--- src/rtl/counter_capture_fifo.sv ---
// counter_capture_fifo
//   Samples the upstream enable counter's `result` bus on a capture request,
//   tags each sample with a wrap-around flag, and stores it in a small
//   first-word-fall-through FIFO. A host or logging stage drains the FIFO over
//   a valid/ready handshake.
//
//   Optional feature (macro CAP_EDGE_TRIG_EN):
//     defined   - one capture per rising edge of trig (trig & ~trig_q)
//     undefined - level-sensitive capture, every cycle trig is high
//
// Ports
//   clk        single clock, rising edge
//   reset      synchronous, active-high
//   result     counter value from the upstream counter
//   trig       capture request
//   clr_ovf    clears the sticky overflow flag
//   out_data   head entry: bit WIDTH = wrap tag, bits WIDTH-1:0 = sample
//   out_valid  FIFO non-empty
//   out_ready  consumer accepts the head entry
//   count      current occupancy
//   full       count == DEPTH
//   empty      count == 0
//   overflow   sticky, set when a capture is dropped
module counter_capture_fifo #(
  parameter int WIDTH = 8,
  parameter int DEPTH = 4
) (
  input  logic                     clk,
  input  logic                     reset,
  input  logic [WIDTH-1:0]         result,
  input  logic                     trig,
  input  logic                     clr_ovf,
  output logic [WIDTH:0]           out_data,
  output logic                     out_valid,
  input  logic                     out_ready,
  output logic [$clog2(DEPTH):0]   count,
  output logic                     full,
  output logic                     empty,
  output logic                     overflow
);

  localparam int AW = $clog2(DEPTH);

  logic [WIDTH:0]   mem [DEPTH];
  logic [AW-1:0]    rd_ptr;
  logic [AW-1:0]    wr_ptr;
  logic [AW:0]      cnt;
  logic [WIDTH-1:0] prev_result;
  logic             wrap_pend;

  logic             cap_req;
  logic             wrap_evt;
  logic             pop;
  logic             push;
  logic             drop;

`ifdef CAP_EDGE_TRIG_EN
  logic trig_q;

  always_ff @(posedge clk) begin
    if (reset) trig_q <= 1'b0;
    else       trig_q <= trig;
  end

  assign cap_req = trig & ~trig_q;
`else
  assign cap_req = trig;
`endif

  // A wrap is only the max-to-zero transition; a counter reset from any
  // other value to zero is not tagged.
  assign wrap_evt  = (prev_result == {WIDTH{1'b1}}) && (result == '0);

  assign empty     = (cnt == '0);
  assign full      = (cnt == (AW+1)'(DEPTH));
  assign out_valid = ~empty;
  assign count     = cnt;
  assign out_data  = mem[rd_ptr];

  assign pop  = out_valid & out_ready;
  // A full FIFO still accepts a capture when the head leaves in the same cycle.
  assign push = cap_req & (~full | pop);
  assign drop = cap_req & full & ~pop;

  // Control: pointers, occupancy, wrap tracking, sticky overflow
  always_ff @(posedge clk) begin
    if (reset) begin
      rd_ptr      <= '0;
      wr_ptr      <= '0;
      cnt         <= '0;
      prev_result <= '0;
      wrap_pend   <= 1'b0;
      overflow    <= 1'b0;
    end else begin
      prev_result <= result;

      if (push) wr_ptr <= wr_ptr + 1'b1;
      if (pop)  rd_ptr <= rd_ptr + 1'b1;

      case ({push, pop})
        2'b10:   cnt <= cnt + 1'b1;
        2'b01:   cnt <= cnt - 1'b1;
        default: cnt <= cnt;
      endcase

      // A dropped capture leaves the pending wrap in place so that the next
      // successful push still carries the tag.
      if (push)          wrap_pend <= 1'b0;
      else if (wrap_evt) wrap_pend <= 1'b1;

      // Set has priority over clear.
      if (drop)         overflow <= 1'b1;
      else if (clr_ovf) overflow <= 1'b0;
    end
  end

  // Data: storage is not reset; entries are only visible while counted.
  always_ff @(posedge clk) begin
    if (push) mem[wr_ptr] <= {wrap_pend | wrap_evt, result};
  end

endmodule

--- config.mk ---
export PLATFORM = asap7
export DESIGN_NAME = counter_capture_fifo
export DESIGN_NICKNAME = d
export VERILOG_FILES = /design/src/rtl/counter_capture_fifo.sv
export SDC_FILE = /design/constraint.sdc
export NUM_CORES = 1
export LEC_CHECK = 0
export BUFFER_PORTS_ARGS = -buffer_cell BUFx2_ASAP7_75t_R
export CAP_MARGIN = 40
export CORE_ASPECT_RATIO = 0.5
export CORE_MARGIN = 1.2
export CORE_UTILIZATION = 30
export CORNER = TC
export DETAILED_ROUTE_END_ITERATION = 16
export MAX_ROUTING_LAYER = M5
export PLACE_DENSITY = 0.6
export SLEW_MARGIN = 30
export SYNTH_ARGS = -nofsm -noshare
export SYNTH_HDL_FRONTEND = slang
export SYNTH_SLANG_ARGS = --single-unit
--- constraint.sdc ---
# times in ps, capacitances in fF
create_clock -name clk -period 230 [get_ports clk]
set_input_delay 11.5 -clock clk [delete_from_list [all_inputs] [get_ports clk]]
set_output_delay 11.5 -clock clk [all_outputs]
set_load 3 [all_outputs]
--- asap7_excerpts/config.mk ---
# From asap7/config.mk (excerpt)
# A value set with ?= is a default, which the design's own settings replace.
export DONT_USE_CELLS          = *x1p*_ASAP7* *xp*_ASAP7*
export DONT_USE_CELLS          += SDF* ICG*
export IO_PLACER_H             ?= M4
export IO_PLACER_V             ?= M5
export PLACE_DENSITY ?= 0.60
export MIN_ROUTING_LAYER       ?= M2
export MIN_CLK_ROUTING_LAYER   ?= M4
export MAX_ROUTING_LAYER       ?= M7
--- asap7_excerpts/tech.lef ---
# From asap7/lef/asap7_tech_1x_201209.lef (excerpt)
LAYER M1
  TYPE ROUTING ;
  DIRECTION VERTICAL ;
  PITCH 0.036 ;
  WIDTH 0.018 ;
END M1
LAYER M2
  TYPE ROUTING ;
  DIRECTION HORIZONTAL ;
  WIDTH 0.018 ;
  PITCH 0.045 0.036 ;
END M2
LAYER M3
  TYPE ROUTING ;
  DIRECTION VERTICAL ;
  PITCH 0.036 ;
  WIDTH 0.018 ;
END M3
LAYER M4
  TYPE ROUTING ;
  DIRECTION HORIZONTAL ;
  PITCH 0.048 ;
  WIDTH 0.024 ;
END M4
LAYER M5
  TYPE ROUTING ;
  DIRECTION VERTICAL ;
  PITCH 0.048 ;
  WIDTH 0.024 ;
END M5
LAYER M6
  TYPE ROUTING ;
  DIRECTION HORIZONTAL ;
  PITCH 0.064 ;
  WIDTH 0.032 ;
END M6
LAYER M7
  TYPE ROUTING ;
  DIRECTION VERTICAL ;
  PITCH 0.064 ;
  WIDTH 0.032 ;
  TYPE ROUTING ;
  DIRECTION VERTICAL ;
END M7
# From asap7/lef/asap7sc7p5t_28_R_1x_220121a.lef (excerpt)
SITE asap7sc7p5t
  CLASS CORE ;
  SIZE 0.054 BY 0.270 ;
END asap7sc7p5t
--- asap7_excerpts/setRC.tcl ---
# From asap7/setRC.tcl (excerpt)
# kohm/um and fF/um, for estimates until the routed wires are extracted.
set_layer_rc -layer M2 -resistance 4.62311E-02 -capacitance 1.84542E-01
set_layer_rc -layer M3 -resistance 3.63251E-02 -capacitance 1.53955E-01
set_layer_rc -layer M4 -resistance 2.03083E-02 -capacitance 1.89434E-01
set_layer_rc -layer M5 -resistance 1.93005E-02 -capacitance 1.71593E-01
set_layer_rc -layer M6 -resistance 1.18619E-02 -capacitance 1.76146E-01
set_layer_rc -layer M7 -resistance 1.25311E-02 -capacitance 1.47030E-01
set_wire_rc -signal -resistance 3.23151E-02 -capacitance 1.73323E-01
set_wire_rc -clock -resistance 5.13971E-02 -capacitance 1.44549E-01
--- asap7_excerpts/cells.lib ---
/* An excerpt, not the whole library; the values are those that the flow read. It holds, for a
   selection of cell families, the type with the most instances after synthesis of run 1. It also
   covers part of the worst setup path after synthesis of run 1. Delay tables are given for some
   arcs of that path. The other tables are samples, cut to their first index points. Units and
   nominal conditions, the same in each file, are given once. Other cells, attributes and tables are
   omitted. */
/* asap7/lib/NLDM/asap7sc7p5t_AO_RVT_TT_nldm_211120.lib.gz */
library (asap7sc7p5t_AO_RVT_TT_nldm_211120) {
  delay_model : table_lookup;
  capacitive_load_unit (1,ff);
  leakage_power_unit : "1pW";
  time_unit : "1ps";
  voltage_unit : "1V";
  input_threshold_pct_fall : 50;
  input_threshold_pct_rise : 50;
  nom_temperature : 25;
  nom_voltage : 0.7;
  output_threshold_pct_fall : 50;
  output_threshold_pct_rise : 50;
  slew_lower_threshold_pct_fall : 10;
  slew_lower_threshold_pct_rise : 10;
  slew_upper_threshold_pct_fall : 90;
  slew_upper_threshold_pct_rise : 90;
  operating_conditions (PVT_0P7V_25C) {
    process : 1;
    temperature : 25;
    voltage : 0.7;
  }
  cell (AO21x1_ASAP7_75t_R) {
    area : 0.08748;
    leakage_power () {
      value : 121.333;
    }
    pin (Y) {
      direction : output;
      function : "(A1 * A2) + (B)";
    }
    pin (A1) {
      direction : input;
      capacitance : 0.556025;
      rise_capacitance : 0.556025;
      fall_capacitance : 0.547479;
    }
    pin (A2) {
      direction : input;
      capacitance : 0.57002;
      rise_capacitance : 0.57002;
      fall_capacitance : 0.56961;
    }
    pin (B) {
      direction : input;
      capacitance : 0.570737;
      rise_capacitance : 0.56451;
      fall_capacitance : 0.570737;
    }
  }
}
/* asap7/lib/NLDM/asap7sc7p5t_INVBUF_RVT_TT_nldm_220122.lib.gz */
library (asap7sc7p5t_INVBUF_RVT_TT_nldm_211120) {
  lu_table_template (delay_template_7x7_x1) {
    variable_1 : input_net_transition;
    variable_2 : total_output_net_capacitance;
  }
  cell (BUFx12f_ASAP7_75t_R) {
    area : 0.26244;
    pin (Y) {
      direction : output;
      function : "A";
      timing () {
        related_pin : "A";
        timing_sense : positive_unate;
        timing_type : combinational;
        cell_fall (delay_template_7x7_x1) {
          index_1 ("5, 10, 20, 40, 80, 160, 320");
          index_2 ("5.76, 11.52, 23.04, 46.08, 92.16, 184.32, 368.64");
          values ( \
            "16.2531, 18.6136, 22.5512, 29.5339, 42.7988, 68.9533, 121.104", \
            "18.1214, 20.4883, 24.4453, 31.4325, 44.7167, 70.8636, 122.995", \
            "21.6225, 23.9807, 27.9103, 34.9016, 48.1752, 74.3416, 126.496", \
            "27.5888, 30.0249, 34.0631, 41.1239, 54.4568, 80.5981, 132.747", \
            "35.7581, 38.3931, 42.6129, 49.87, 63.2443, 89.4197, 141.538", \
            "46.9161, 49.8208, 54.4359, 61.9201, 75.4442, 101.596, 153.748", \
            "62.2664, 65.6266, 70.7808, 78.7848, 92.6449, 118.666, 170.649" \
          );
        }
      }
    }
    pin (A) {
      direction : input;
      capacitance : 2.34288;
      rise_capacitance : 2.34288;
      fall_capacitance : 2.34141;
    }
  }
  cell (INVx1_ASAP7_75t_R) {
    area : 0.04374;
    leakage_power () {
      value : 51.1588;
    }
    pin (Y) {
      direction : output;
      function : "!A";
    }
    pin (A) {
      direction : input;
      capacitance : 0.619928;
      rise_capacitance : 0.619928;
      fall_capacitance : 0.619647;
    }
  }
}
/* asap7/lib/NLDM/asap7sc7p5t_OA_RVT_TT_nldm_211120.lib.gz */
library (asap7sc7p5t_OA_RVT_TT_nldm_211120) {
  cell (OA21x2_ASAP7_75t_R) {
    area : 0.10206;
    leakage_power () {
      value : 177.822;
    }
    pin (Y) {
      direction : output;
      function : "(A1 * B) + (A2 * B)";
    }
    pin (A1) {
      direction : input;
      capacitance : 0.554684;
      rise_capacitance : 0.547145;
      fall_capacitance : 0.554684;
    }
    pin (A2) {
      direction : input;
      capacitance : 0.584891;
      rise_capacitance : 0.583924;
      fall_capacitance : 0.584891;
    }
    pin (B) {
      direction : input;
      capacitance : 0.572654;
      rise_capacitance : 0.572654;
      fall_capacitance : 0.565111;
    }
  }
}
/* asap7/lib/NLDM/asap7sc7p5t_SEQ_RVT_TT_nldm_220123.lib */
library (asap7sc7p5t_SEQ_RVT_TT_nldm_220123) {
  power_lut_template (passive_power_template_7x1) {
    variable_1 : input_transition_time;
  }
  cell (DFFHQNx1_ASAP7_75t_R) {
    area : 0.2916;
    leakage_power () {
      value : 229.737;
    }
    pin (QN) {
      direction : output;
      function : "IQN";
    }
    pin (CLK) {
      direction : input;
      capacitance : 0.474736;
      rise_capacitance : 0.474467;
      fall_capacitance : 0.474736;
      internal_power () {
        when : "(!D * !QN)";
        fall_power (passive_power_template_7x1) {
          index_1 ("5, 10");
          values ( \
            "0.573837, 0.570405" \
          );
        }
      }
    }
    pin (D) {
      direction : input;
      capacitance : 0.558822;
      rise_capacitance : 0.558822;
      fall_capacitance : 0.555706;
    }
    ff (IQN,IQNN) {
      clocked_on : "CLK";
      next_state : "!D";
    }
  }
}
/* asap7/lib/NLDM/asap7sc7p5t_SIMPLE_RVT_TT_nldm_211120.lib.gz */
library (asap7sc7p5t_SIMPLE_RVT_TT_nldm_211120) {
  lu_table_template (delay_template_7x7_x1) {
    variable_1 : input_net_transition;
    variable_2 : total_output_net_capacitance;
  }
  cell (AND3x1_ASAP7_75t_R) {
    area : 0.08748;
    leakage_power () {
      value : 100.76;
    }
    pin (Y) {
      direction : output;
      function : "(A * B * C)";
    }
    pin (A) {
      direction : input;
      capacitance : 0.589755;
      rise_capacitance : 0.589102;
      fall_capacitance : 0.589755;
    }
    pin (B) {
      direction : input;
      capacitance : 0.553015;
      rise_capacitance : 0.553015;
      fall_capacitance : 0.541101;
    }
    pin (C) {
      direction : input;
      capacitance : 0.55229;
      rise_capacitance : 0.55229;
      fall_capacitance : 0.539277;
    }
  }
  cell (AND3x2_ASAP7_75t_R) {
    area : 0.10206;
    pin (Y) {
      direction : output;
      function : "(A * B * C)";
      timing () {
        related_pin : "B";
        timing_sense : positive_unate;
        timing_type : combinational;
        cell_rise (delay_template_7x7_x1) {
          index_1 ("5, 10, 20, 40, 80, 160, 320");
          index_2 ("1.44, 2.88, 5.76, 11.52, 23.04, 46.08, 92.16");
          values ( \
            "27.904, 32.1262, 39.1463, 51.4735, 74.7174, 120.482, 211.726", \
            "29.0595, 33.2905, 40.3121, 52.6386, 75.8912, 121.662, 212.906", \
            "31.3807, 35.5937, 42.6091, 54.9426, 78.1903, 123.965, 215.21", \
            "35.785, 40.0174, 47.0362, 59.3252, 82.5819, 128.347, 219.592", \
            "42.7308, 47.1305, 54.3106, 66.9038, 90.23, 136.007, 227.258", \
            "52.5649, 57.1398, 64.5052, 77.1534, 100.608, 146.65, 237.858", \
            "66.2112, 71.3897, 79.162, 92.08, 115.594, 161.449, 252.999" \
          );
        }
      }
    }
    pin (A) {
      direction : input;
      capacitance : 0.590458;
      rise_capacitance : 0.589166;
      fall_capacitance : 0.590458;
    }
    pin (B) {
      direction : input;
      capacitance : 0.550805;
      rise_capacitance : 0.550805;
      fall_capacitance : 0.539369;
    }
    pin (C) {
      direction : input;
      capacitance : 0.584114;
      rise_capacitance : 0.584114;
      fall_capacitance : 0.571866;
    }
  }
  cell (OR4x1_ASAP7_75t_R) {
    area : 0.10206;
    pin (Y) {
      direction : output;
      function : "(A) + (B) + (C) + (D)";
      timing () {
        related_pin : "C";
        timing_sense : positive_unate;
        timing_type : combinational;
        cell_fall (delay_template_7x7_x1) {
          index_1 ("5, 10, 20, 40, 80, 160, 320");
          index_2 ("0.72, 1.44, 2.88, 5.76, 11.52, 23.04, 46.08");
          values ( \
            "35.9731, 40.037, 46.6531, 57.6871, 77.3839, 115.103, 189.812", \
            "37.0221, 41.0928, 47.6996, 58.7343, 78.4318, 116.153, 190.878", \
            "39.0437, 43.1296, 49.7185, 60.7637, 80.4681, 118.192, 192.902", \
            "42.902, 46.9748, 53.553, 64.5761, 84.3151, 121.999, 196.723", \
            "48.9047, 53.1594, 59.9944, 71.2785, 91.1183, 128.847, 203.599", \
            "57.799, 62.252, 69.3914, 80.9664, 101.113, 139.253, 214.079", \
            "72.4638, 77.395, 85.0351, 97.0847, 117.632, 155.857, 231.049" \
          );
        }
      }
    }
    pin (A) {
      direction : input;
      capacitance : 0.596175;
      rise_capacitance : 0.596175;
      fall_capacitance : 0.592498;
    }
    pin (B) {
      direction : input;
      capacitance : 0.551855;
      rise_capacitance : 0.541074;
      fall_capacitance : 0.551855;
    }
    pin (C) {
      direction : input;
      capacitance : 0.547777;
      rise_capacitance : 0.537029;
      fall_capacitance : 0.547777;
    }
    pin (D) {
      direction : input;
      capacitance : 0.567232;
      rise_capacitance : 0.554792;
      fall_capacitance : 0.567232;
    }
  }
}
# == The excerpt's cells in the synthesized netlist of run 1 ==
# synth_cell_usage
cell,count,total_area_um2
DFFHQNx1,55,16.038
AO21x1,41,3.587
INVx1,29,1.268
AND3x1,18,1.575
OA21x2,14,1.429
OR4x1,4,0.408
BUFx12f,1,0.262
AND3x2,1,0.102
other types (22),120,12.043
all cells,283,36.712

# == Slew, load and delay along the worst setup path after synthesis of run 1 ==
# OpenSTA, ideal clock, no wires.
# synth_launch
kind,reg2reg
launch_clock_arrival_ps,0.0
# synth_path_arcs
cell,pins,edge_in_out,in_slew_ps,load_cap_fF,cell_delay_ps
DFFHQNx1,CLK -> QN,rise -> rise,0.0,5.60,70.5
INVx4,A -> Y,rise -> fall,59.5,5.77,20.2
OR4x1,C -> Y,fall -> fall,22.7,1.20,42.3
BUFx6f,A -> Y,fall -> fall,17.9,9.18,25.0
BUFx12f,A -> Y,fall -> fall,15.2,11.30,22.2
NAND2x2,A -> Y,fall -> rise,12.1,0.55,10.9
AND3x2,B -> Y,rise -> rise,10.2,0.56,26.5
# synth_capture
arrival_time_ps,217.6
required_time_ps,209.8
path_slack_ps,-7.9

==> results of run 1 <==
==> cells in the mapped netlist, types with 2 or more instances <==
master	count
OR2x2	2
OR4x1	4
OR5x1	3
BUFx6f	3
AOI21x1	16
AO32x1	2
OR3x1	14
AND2x2	13
OA211x2	11
BUFx2	9
INVx1	29
NOR2x1	10
AND3x1	18
XNOR2x2	2
AO21x1	41
OAI21x1	3
AO21x2	8
DFFHQNx1	55
NAND2x1	12
NAND2x2	2
OA21x2	14
BUFx3	4
==> state kept, by name, summed over array words and instances, names as in the netlist, named ones only <==
signal	cells
mem	36
prev_result	8
count	3
rd_ptr	2
wr_ptr	2
overflow	1
wrap_pend	1
==> area by class of cell <==
type                    count  area (um^2)
fillers                   579         71.8
multi-input cells         180         17.9
flip-flops and latches     55         16.1
repair buffers             75         7.52
well taps                  56         1.63
inverters                  32         1.50
clock buffers               6        0.714
clock inverters             2        0.423
==> cell usage in the layout, fill, tap and decap left out, types with 2 or more instances in the layout <==
master | netlist | routed
OA21x2 | 14 | 14
OR3x1 | 14 | 14
INVx1 | 29 | 28
AO21x2 | 8 | 8
BUFx10 | 0 | 2
OA211x2 | 11 | 11
DFFHQNx1 | 55 | 54
BUFx12f | 1 | 4
NAND2x2 | 2 | 3
BUFx4 | 0 | 5
AND3x1 | 18 | 16
AO32x1 | 2 | 2
OR4x1 | 4 | 4
INVx2 | 1 | 2
OAI21x1 | 3 | 3
BUFx3 | 4 | 30
AOI21x1 | 16 | 16
BUFx2 | 9 | 30
AO21x1 | 41 | 41
NOR2x1 | 10 | 10
OR2x2 | 2 | 2
AND3x4 | 0 | 2
XNOR2x2 | 2 | 2
OR5x1 | 3 | 3
NAND2x1 | 12 | 12
AND2x4 | 1 | 2
AND2x2 | 13 | 12
BUFx6f | 3 | 10
==> power by group <==
part           internal, mW  total [mW]  switching, mW
clock                0.0642       0.165          0.100
combinational         0.117       0.207         0.0899
sequential            0.374       0.409         0.0357
total                 0.555       0.781          0.226
==> worst max path at each step <==
stage,startpoint,end,cells after the start
2_1_floorplan,count[0],wr_ptr[0],6
3_3_place_gp,count[1],register,5
3_5_place_dp,count[1],register,5
4_1_cts,register,out_data[1],5
5_1_grt,register,out_data[6],5
6_report,register,out_data[1],5
==> tightest hold or removal path: stages <==
cell	delay [ps]
BUFx2	13
BUFx2	16
INVx1	5
AO32x1	17
AND2x2	18
==> routing by layer <==
metal | share of wire (%) | GRT usage, %
M7 | 0 | -
M6 | 0 | -
M5 | 2.5 | 1.40
M4 | 6.8 | 1.23
M3 | 47 | 10.7
M2 | 43 | 12.7
==> cells by family after synthesis <==
logic type | synth area share, %
AOI/OAI and AO/OA | 26.1
xor gates and xnor gates | 1.31
buffers and inverters | 8.70
DFF | 43.7
and+or+nand+nor | 20.3
==> per-stage QoR <==
step                      cell area (um^2)  power, mW  setup TNS [ps]  instances  utilization, %
after floorplan                       36.7      0.573           -21.5        283               -
after global placement                41.0      0.612               0        373            34.9
after detailed placement              41.0      0.615               0        373            34.9
after CTS                             43.9      0.779            -337        398            37.4
after global routing                  45.8      0.805            -743        406            38.9
final                                 45.8      0.781            -454        406            38.9
==> repair_timing <==
action                                 CTS  global route
hold buffers                            14             0
gates resized for setup                 18            24
pin swaps                                9             4
cloned                                   0             3
setup buffers                            4             5
endpoints found under the hold margin   35             0
setup endpoints to repair               12            41
==> metrics.txt, run 1 <==
synth top area cells DFFHQNx1, AO21x1, AOI21x1; num rows 28; max capacitance violation total 0; crit path time final 268 ps; Startpoint Class register; Peak VDD IR 4.07 mV; die width 18.0 um; critical path capture point type primary output; fin worst setup slack -38.3 ps; die area 184 um^2; P&R area growth vs syn 24.7%; Synth Flop Type DFFHQNx1; routed wire length 810 um; Top Ports 29; post-synth top area share 43.7%; drt pass-1 iters 4; DRT iter0 DRCs 40; H-tree levels 2; largest delay contributor family on the critical path compound AO/OA/AOI/OAI gates; fraction of layout cells with a size suffix above 1 42.0%; FMAX 3.73 GHz; Hold EP overflow; Crit path required time 219 ps; Fin Hold WS 2.12 ps; NumNets Final 362; number of synthesis warnings 1; pwr/cell area 17100 nW/um^2; M2 wire length 349 um; Antenna Nets Post-Route 0; Crit Reg-Reg Endpoint mem[0][7]; Worst R2R Start count[1]; root buffer cell BUFx4; Clock Latency Late Sink 60 ps; Hold Vio Cnt, Final 0; asr flop ratio synth 0%; CP Cell Sequence BUFx10, NAND2x1, OA211x2, AO21x1, BUFx3; arrival time at the worst endpoint 257 ps; Post-Syn Area 36.7 um^2; largest net degree at the start of global routing 37; antenna cell count 0; Distinct cells, synth 30; M4 WL post-DR 55 um; CTS Buf Count 5; Mean Syn Cell Area 0.130 um^2; Pins Over Slew Limit 0; failing checks negative setup slack; CP max stage cell DFFHQNx1; WHS Path Cells 5; Core ar. 118 um^2; R2R depth 7; Buffers on Ports 28; Worst-path clk slew 31 ps; Starting Density 31.2%; #FFs+latches synth 55; wire length per cell 2.00 um; clock sink count 55; dpl hpwl 557 um; vias per inst 6.71; Cells after Synth 283; Residual DRC 0; area leader, netlist DFFHQNx1; P_leak 45.5 nW; CTS tree built; HP Start clr_ovf; gr ovfl total 0; Worst R2R Setup Slack -14 ps; CP Class register to primary output; vias in the first global route 2556; Seq/Total Area, Yosys 43.7%; HP Class primary input to register; max incr delay on CP 58 ps; Place WS 4.11 ps; GP Congestion 0.543; status finished with violations; Tcrit/Tclk final 117%; GRT Util Overall 7.00%; CP Buf/Inv Count 2; Vias 2723; clk_skew 3.71 ps; Die H 10.2 um; Rel. slew slack 61.6%; first-pass GRT wire length 1250 um; Clock Tree Buf Depth 2; M3 wire len 384 um; Syn Nets 296; Final setup viols 35; worst slew pin tran 123 ps; worst-path fanout max 36; RSZ-0062 raised after global routing true
Power figures use the tool's default switching activity.
==> inputs of run 2 (changes only) <==
--- a/config.mk
+++ b/config.mk
@@ -11,6 +11,7 @@
 export CORE_MARGIN = 1.2
 export CORE_UTILIZATION = 30
 export CORNER = TC
+export CTS_BUF_LIST = BUFx2_ASAP7_75t_R
 export DETAILED_ROUTE_END_ITERATION = 16
 export MAX_ROUTING_LAYER = M5
 export PLACE_DENSITY = 0.6
==> run 2 against run 1 <==
  * Sequential share of layout area down 0.66 points
  * Utilization grew 0.74 points
  * Via count increased by 2.1%
  * Clock power fell by 21%
  * Worst setup slack worse by 7.6 ps
  * Combinational power increased by 2%
  * The flow still finishes with violations (negative setup slack)
  * Largest cell class unchanged
  * Routed wire length is 1.7% higher
  * Sequential cell count did not move
  * Global-route usage barely moved
  * Hold slack improved by 2.0 ps
==> metrics.txt, run 2 (same netlist as run 1, synthesis figures left out) <==
num rows 28 (unchanged); Worst R2R Setup Slack -11 ps (+2 ps); fraction of layout cells with a size suffix above 1 44.1% (+2.1 points); DP Area 41.0 um^2 (unchanged); Design Area, Final 46.7 um^2 (+1.9%); vias per inst 6.63 (-1.1%); NumNets Final 375 (+3.6%); H-tree levels 2 (unchanged); Buffers on Ports 28 (unchanged); WHS Path Cells 3 (-2); crit path capture out_data[8]; FMAX 3.62 GHz (-2.8%); worst slew pin tran 124 ps (+1.11 ps); gr ovfl total 0 (unchanged); P_leak 46.9 nW (+3.1%); Vias 2779 (+2.1%); Crit Reg-Reg Endpoint mem[2][3]; pwr/cell area 16100 nW/um^2 (-5.7%); worst-path fanout max 18 (-50%); GP Congestion 0.543 (unchanged); P&R area growth vs syn 27.1%; M4 WL post-DR 58 um (+5.5%); Die H 10.2 um (unchanged); Crit path required time 219 ps (about the same); Hold Vio Cnt, Final 0 (unchanged); dpl hpwl 557 um (unchanged); clock sink count 55 (unchanged); status finished with violations; Startpoint Class register; HP Class primary input to register; Largest register FFs 36 (unchanged); R2R depth 6 (-1); vias in the first global route 2581 (+0.98%); CP Class register to primary output; M3 wire len 383 um (-0.26%); Clock Tree Buf Depth 2 (unchanged); Tcrit/Tclk final 120% (+3.3 points); M2 wire length 355 um (+1.7%); crit path time final 276 ps (+7.59 ps); Rel. slew slack 61.2% (-0.35 points); fin worst setup slack -45.9 ps (-7.59 ps); CTS tree built; routed wire length 824 um (+1.7%); die width 18.0 um (unchanged); most frequent cells in the layout DFFHQNx1, BUFx2, AO21x1; failing checks negative setup slack; wire length per cell 1.97 um (-1.4%); arrival time at the worst endpoint 264 ps (+8 ps); RSZ-0062 raised after global routing true; Worst R2R Start count[2]; Antenna Nets Post-Route 0 (unchanged); first-pass GRT wire length 1260 um (about the same); most common cell after layout, fill and taps aside DFFHQNx1; critical path capture point type primary output; Peak VDD IR 4.24 mV (+4.2%); DRT iter0 DRCs 38 (-5.0%); GRT Util Overall 6.98% (-0.020 points); Top Ports 29 (unchanged); clk_skew 6.64 ps (+2.93 ps); Residual DRC 0 (unchanged); Pins Over Slew Limit 0 (unchanged); Final setup viols 39 (+11%); total negative setup slack -634 ps (-179 ps); largest net degree at the start of global routing 37 (unchanged); Worst-path clk slew 53 ps (+22 ps); drt pass-1 iters 2 (-2); root buffer cell BUFx2; Starting Density 31.2% (unchanged); max capacitance violation total 0 (unchanged); Biggest register mem; Core ar. 118 um^2 (unchanged); antenna cell count 0 (unchanged); die area 184 um^2 (unchanged); Clock Latency Late Sink 62 ps (about the same); HP Start reset; CTS Buf Count 5 (unchanged)
run 2: cell types whose count changed in the layout (fill, tap and decap cells not counted), sizes merged:
cell	delta
BUF	+12
INV	+1
run 2: worst max-delay path, stage by stage (launching register included):
cell      delay (ps)
DFFHQNx1          67
BUFx10            31
NAND2x1           12
OA211x2           36
AO21x1            23
BUFx3             21
run 2: layout make-up:
cell class                      instances  area [um^2]
Tap cell                               56         1.63
Fill cell                             578         70.9
Sequential cell                        55         16.1
Inverter                               32         1.50
Clock buffer                            5        0.365
Timing Repair Buffer                   88         8.69
Multi-Input combinational cell        180         17.9
Clock inverter                          3        0.481
run 2: how the worst min path moves through the flow:
stage	slack (ps)	endpoint
2_1_floorplan	19	prev_result[0]
3_3_place_gp	46	prev_result[7]
3_5_place_dp	47	prev_result[7]
4_1_cts	0.9	prev_result[2]
5_1_grt	2	rd_ptr[0]
6_report	4	rd_ptr[0]
run 2: where the power goes:
group,switching (mW),internal (mW)
Combinational,0.0909,0.120
Clock,0.0998,0.0303
Sequential,0.0362,0.373
Total,0.227,0.524
run 2: metal layers:
layer	GRT usage (%)	vias up	part of all wire, %
M1	-	1120	-
M2	12.8	1498	43
M3	10.5	137	46
M4	1.29	24	7.0
M5	1.40	0	3.2
M6	-	0	0
M7	-	-	0
run 2: through the flow:
step / std cells / power, mW / utilization, % / hold slack (ps) / setup WS [ps]
6_report: 419 / 0.751 / 39.7 / 4.09 / -45.9
3_3_place_gp: 373 / 0.612 / 34.9 / 46.2 / 5.60
2_1_floorplan: 283 / 0.573 / - / 18.5 / -6.57
4_1_cts: 406 / 0.749 / 37.6 / 0.864 / -43.4
5_1_grt: 419 / 0.776 / 39.7 / 1.95 / -52.7
3_5_place_dp: 373 / 0.615 / 34.9 / 46.5 / 4.11
run 2: repair_timing:
| action | in CTS | in global routing |
|---|---|---|
| gates cloned | 0 | 4 |
| hold buffers | 21 | 2 |
| pin swaps | 10 | 1 |
| setup buffers | 4 | 7 |
| endpoints found under the hold margin | 39 | 4 |
| endpoints found under the setup margin | 14 | 46 |
| resized for setup | 21 | 26 |
==> inputs of run 3 (changes only) <==
--- a/config.mk
+++ b/config.mk
@@ -5,13 +5,14 @@
 export SDC_FILE = /design/constraint.sdc
 export NUM_CORES = 1
 export LEC_CHECK = 0
+export ABC_AREA = 1
 export BUFFER_PORTS_ARGS = -buffer_cell BUFx2_ASAP7_75t_R
 export CAP_MARGIN = 40
 export CORE_ASPECT_RATIO = 0.5
 export CORE_MARGIN = 1.2
 export CORE_UTILIZATION = 30
 export CORNER = TC
-export CTS_BUF_LIST = BUFx2_ASAP7_75t_R
+export CTS_BUF_LIST = BUFx4_ASAP7_75t_R
 export DETAILED_ROUTE_END_ITERATION = 16
 export MAX_ROUTING_LAYER = M5
 export PLACE_DENSITY = 0.6
==> run 3 against run 2 <==
  * The run still ends with negative setup slack unresolved
  * Routed wire length is 12% lower
  * Global-route usage fell by 0.30 points
  * Critical endpoint is now out_data[5]
  * Utilization rose by 1.2 points
  * Sequential cell count did not move
  * Hold slack got worse by 3.8 ps
  * Count of clock-buffer cells in the layout increased by 1
  * Clock power grew 15%
  * Sequential share of layout area rose by 1.3 points
  * Non-clock buffer count is 9 lower
  * Register-to-register slack got worse by 6 ps
  * Power up 48%
  * Via count is 10% lower
==> metrics.txt, run 3 <==
FMAX 3.87 GHz (+6.8%); asr flop ratio synth 0% (unchanged); placed insts 348 (-6.7%); Startpoint Class register; area leader, netlist DFFHQNx1; #FFs+latches synth 55 (unchanged); most frequent cells in the layout AO21x1, DFFHQNx1, BUFx2; # fillers 542 (-6.2%); crit path time final 258 ps (-17.6 ps); gr ovfl total 0 (unchanged); worst slew pin tran 93.7 ps (-30.3 ps); num rows 27 (-3.6%); Antenna Nets Post-Route 0 (unchanged); Rel. slew slack 70.7% (+9.5 points); Tcrit/Tclk final 112% (-7.6 points); crit path capture out_data[5]; Worst-path clk slew 31 ps (-21 ps); Worst R2R Setup Slack -17 ps (-6 ps); wire length per cell 1.87 um (-4.8%); post-synth top area share 46.6% (+2.9 points); H-tree levels 2 (unchanged); Biggest register mem; total negative setup slack -498 ps (+136 ps); Crit path required time 219 ps (about the same); drt pass-1 iters 4 (+2); Worst R2R Start count[0]; synth top area cells DFFHQNx1, AO21x1, NOR2x1; Synth Flop Type DFFHQNx1; critical path capture point type primary output; RSZ-0062 raised after global routing true; most common cell in the netlist AO21x1; clock sink count 55 (unchanged); DRT iter0 DRCs 39 (+2.6%); Post-Layout Cell Count 389 (-7.2%); Core ar. 110 um^2 (-6.6%); R2R depth 8 (+2); DP Area 38.9 um^2 (-5.0%); vias in the first global route 2413 (-6.5%); arrival time at the worst endpoint 247 ps (-18 ps); Seq/Total Area, Yosys 46.6% (+2.9 points); Buffers on Ports 28 (unchanged); Place WS -21.7 ps (-25.8 ps); HP Class primary input to register; antenna cell count 0 (unchanged); failing checks negative setup slack; CP Class register to primary output; Residual DRC 0 (unchanged); fraction of layout cells with a size suffix above 1 42.4% (-1.7 points); Hold Vio Cnt, Final 0 (unchanged); die area 175 um^2 (-5.1%); Distinct cells, synth 21 (-30%); dpl hpwl 457 um (-18%); Clock Tree Buf Depth 2 (unchanged); Final setup viols 44 (+13%); Pins Over Slew Limit 0 (unchanged); pwr/cell area 24800 nW/um^2 (+54%); GP Congestion 0.571 (+5.1%); number of synthesis warnings 1 (unchanged); routed wire length 728 um (-12%); most common cell after layout, fill and taps aside AO21x1; vias per inst 6.42 (-3.2%); worst-path fanout max 18 (unchanged); die width 17.5 um (-2.8%); root buffer cell BUFx4; P&R area growth vs syn 30.6%; fin worst setup slack -28.4 ps (+17.6 ps); max capacitance violation total 0 (unchanged); Post-Syn Area 34.4 um^2 (-6.3%); Crit Reg-Reg Endpoint mem[3][1]; Largest register FFs 36 (unchanged); Mean Syn Cell Area 0.134 um^2 (+3.2%); Clock Latency Late Sink 60 ps (-2 ps); overall power 1.11 mW (+48%); Fin Hold WS 0.287 ps (-3.80 ps); Design Area, Final 45.0 um^2 (-3.7%); largest net degree at the start of global routing 19 (-49%); Starting Density 31.3% (+0.10 points); most frequent cells after synthesis AO21x1, DFFHQNx1, NOR2x1; first-pass GRT wire length 1150 um (-8.4%); Vias 2497 (-10%); Syn Nets 270 (-8.8%); final core occ 40.9% (+1.2 points); Peak VDD IR 5.11 mV (+20%); CTS tree built; Top Ports 29 (unchanged); CTS Buf Count 5 (unchanged); NumNets Final 347 (-7.5%); clk_skew 4.48 ps (-2.16 ps); Cells after Synth 257 (-9.2%); GRT Util Overall 6.68% (-0.30 points); Die H 9.97 um (-2.4%); status finished with violations; P_leak 40.5 nW (-14%)
## run 3: critical path: stages, from the launching register on
cell      delay [ps]
DFFHQNx1          67
BUFx6f            32
AO21x1            25
AO21x1            25
NAND2x1           14
BUFx3             22
## run 3: layer usage
layer	part of all wire [%]	routed length, um	global-route usage, %	vias up
M7	0	0	-	-
M6	0	0	-	0
M5	3.3	24	1.48	0
M4	6.6	48	1.08	32
M3	48	352	10.7	115
M2	42	303	11.6	1346
M1	-	-	-	1004
## run 3: cell type report
type	instances	area [um^2]	share of cell area, %
Sequential cell	55	16.0	35.7
Multi-Input combinational cell	176	18.2	40.5
Clock inverter	2	0.204	0.454
Tap cell	54	1.57	3.50
Clock buffer	6	0.612	1.36
Timing Repair Buffer	79	7.54	16.8
Inverter	17	0.787	1.75
## run 3: cells by family (layout without fill, tap and decap cells)
| family | count (synthesis) | in the layout | synth area share, % |
|---|---|---|---|
| and+or+nand+nor | 82 | 84 | 22.1 |
| AOI/OAI and AO/OA | 88 | 88 | 23.6 |
| buffers and inverters | 28 | 104 | 5.76 |
| DFF | 55 | 55 | 46.6 |
| xor gates and xnor gates | 4 | 4 | 1.86 |
## run 3: worst min-delay path by stage
stage	from	end	slack, ps	cells past startpoint
2_1_floorplan	reset	count[0]	9	1
3_3_place_gp	reset	count[0]	36	2
4_1_cts	reset	count[0]	0.6	4
5_1_grt	reset	count[0]	0.3	4
3_5_place_dp	reset	count[0]	37	2
6_report	reset	count[0]	0.3	4
## run 3: repair_timing
| item | in CTS | in global routing |
|---|---|---|
| setup buffers | 5 | 1 |
| hold buffers | 21 | 0 |
| resized for setup | 43 | 22 |
| endpoints found under the setup margin | 50 | 53 |
| gates cloned | 7 | 0 |
| pin swaps | 13 | 9 |
| hold endpoints to repair | 45 | 0 |
## run 3: power by group
part	switching [mW]	internal [mW]	leakage (nW)
logic	0.222	0.268	26.9
clock network	0.0965	0.0528	0.972
registers	0.0658	0.407	12.5
total	0.384	0.728	40.5
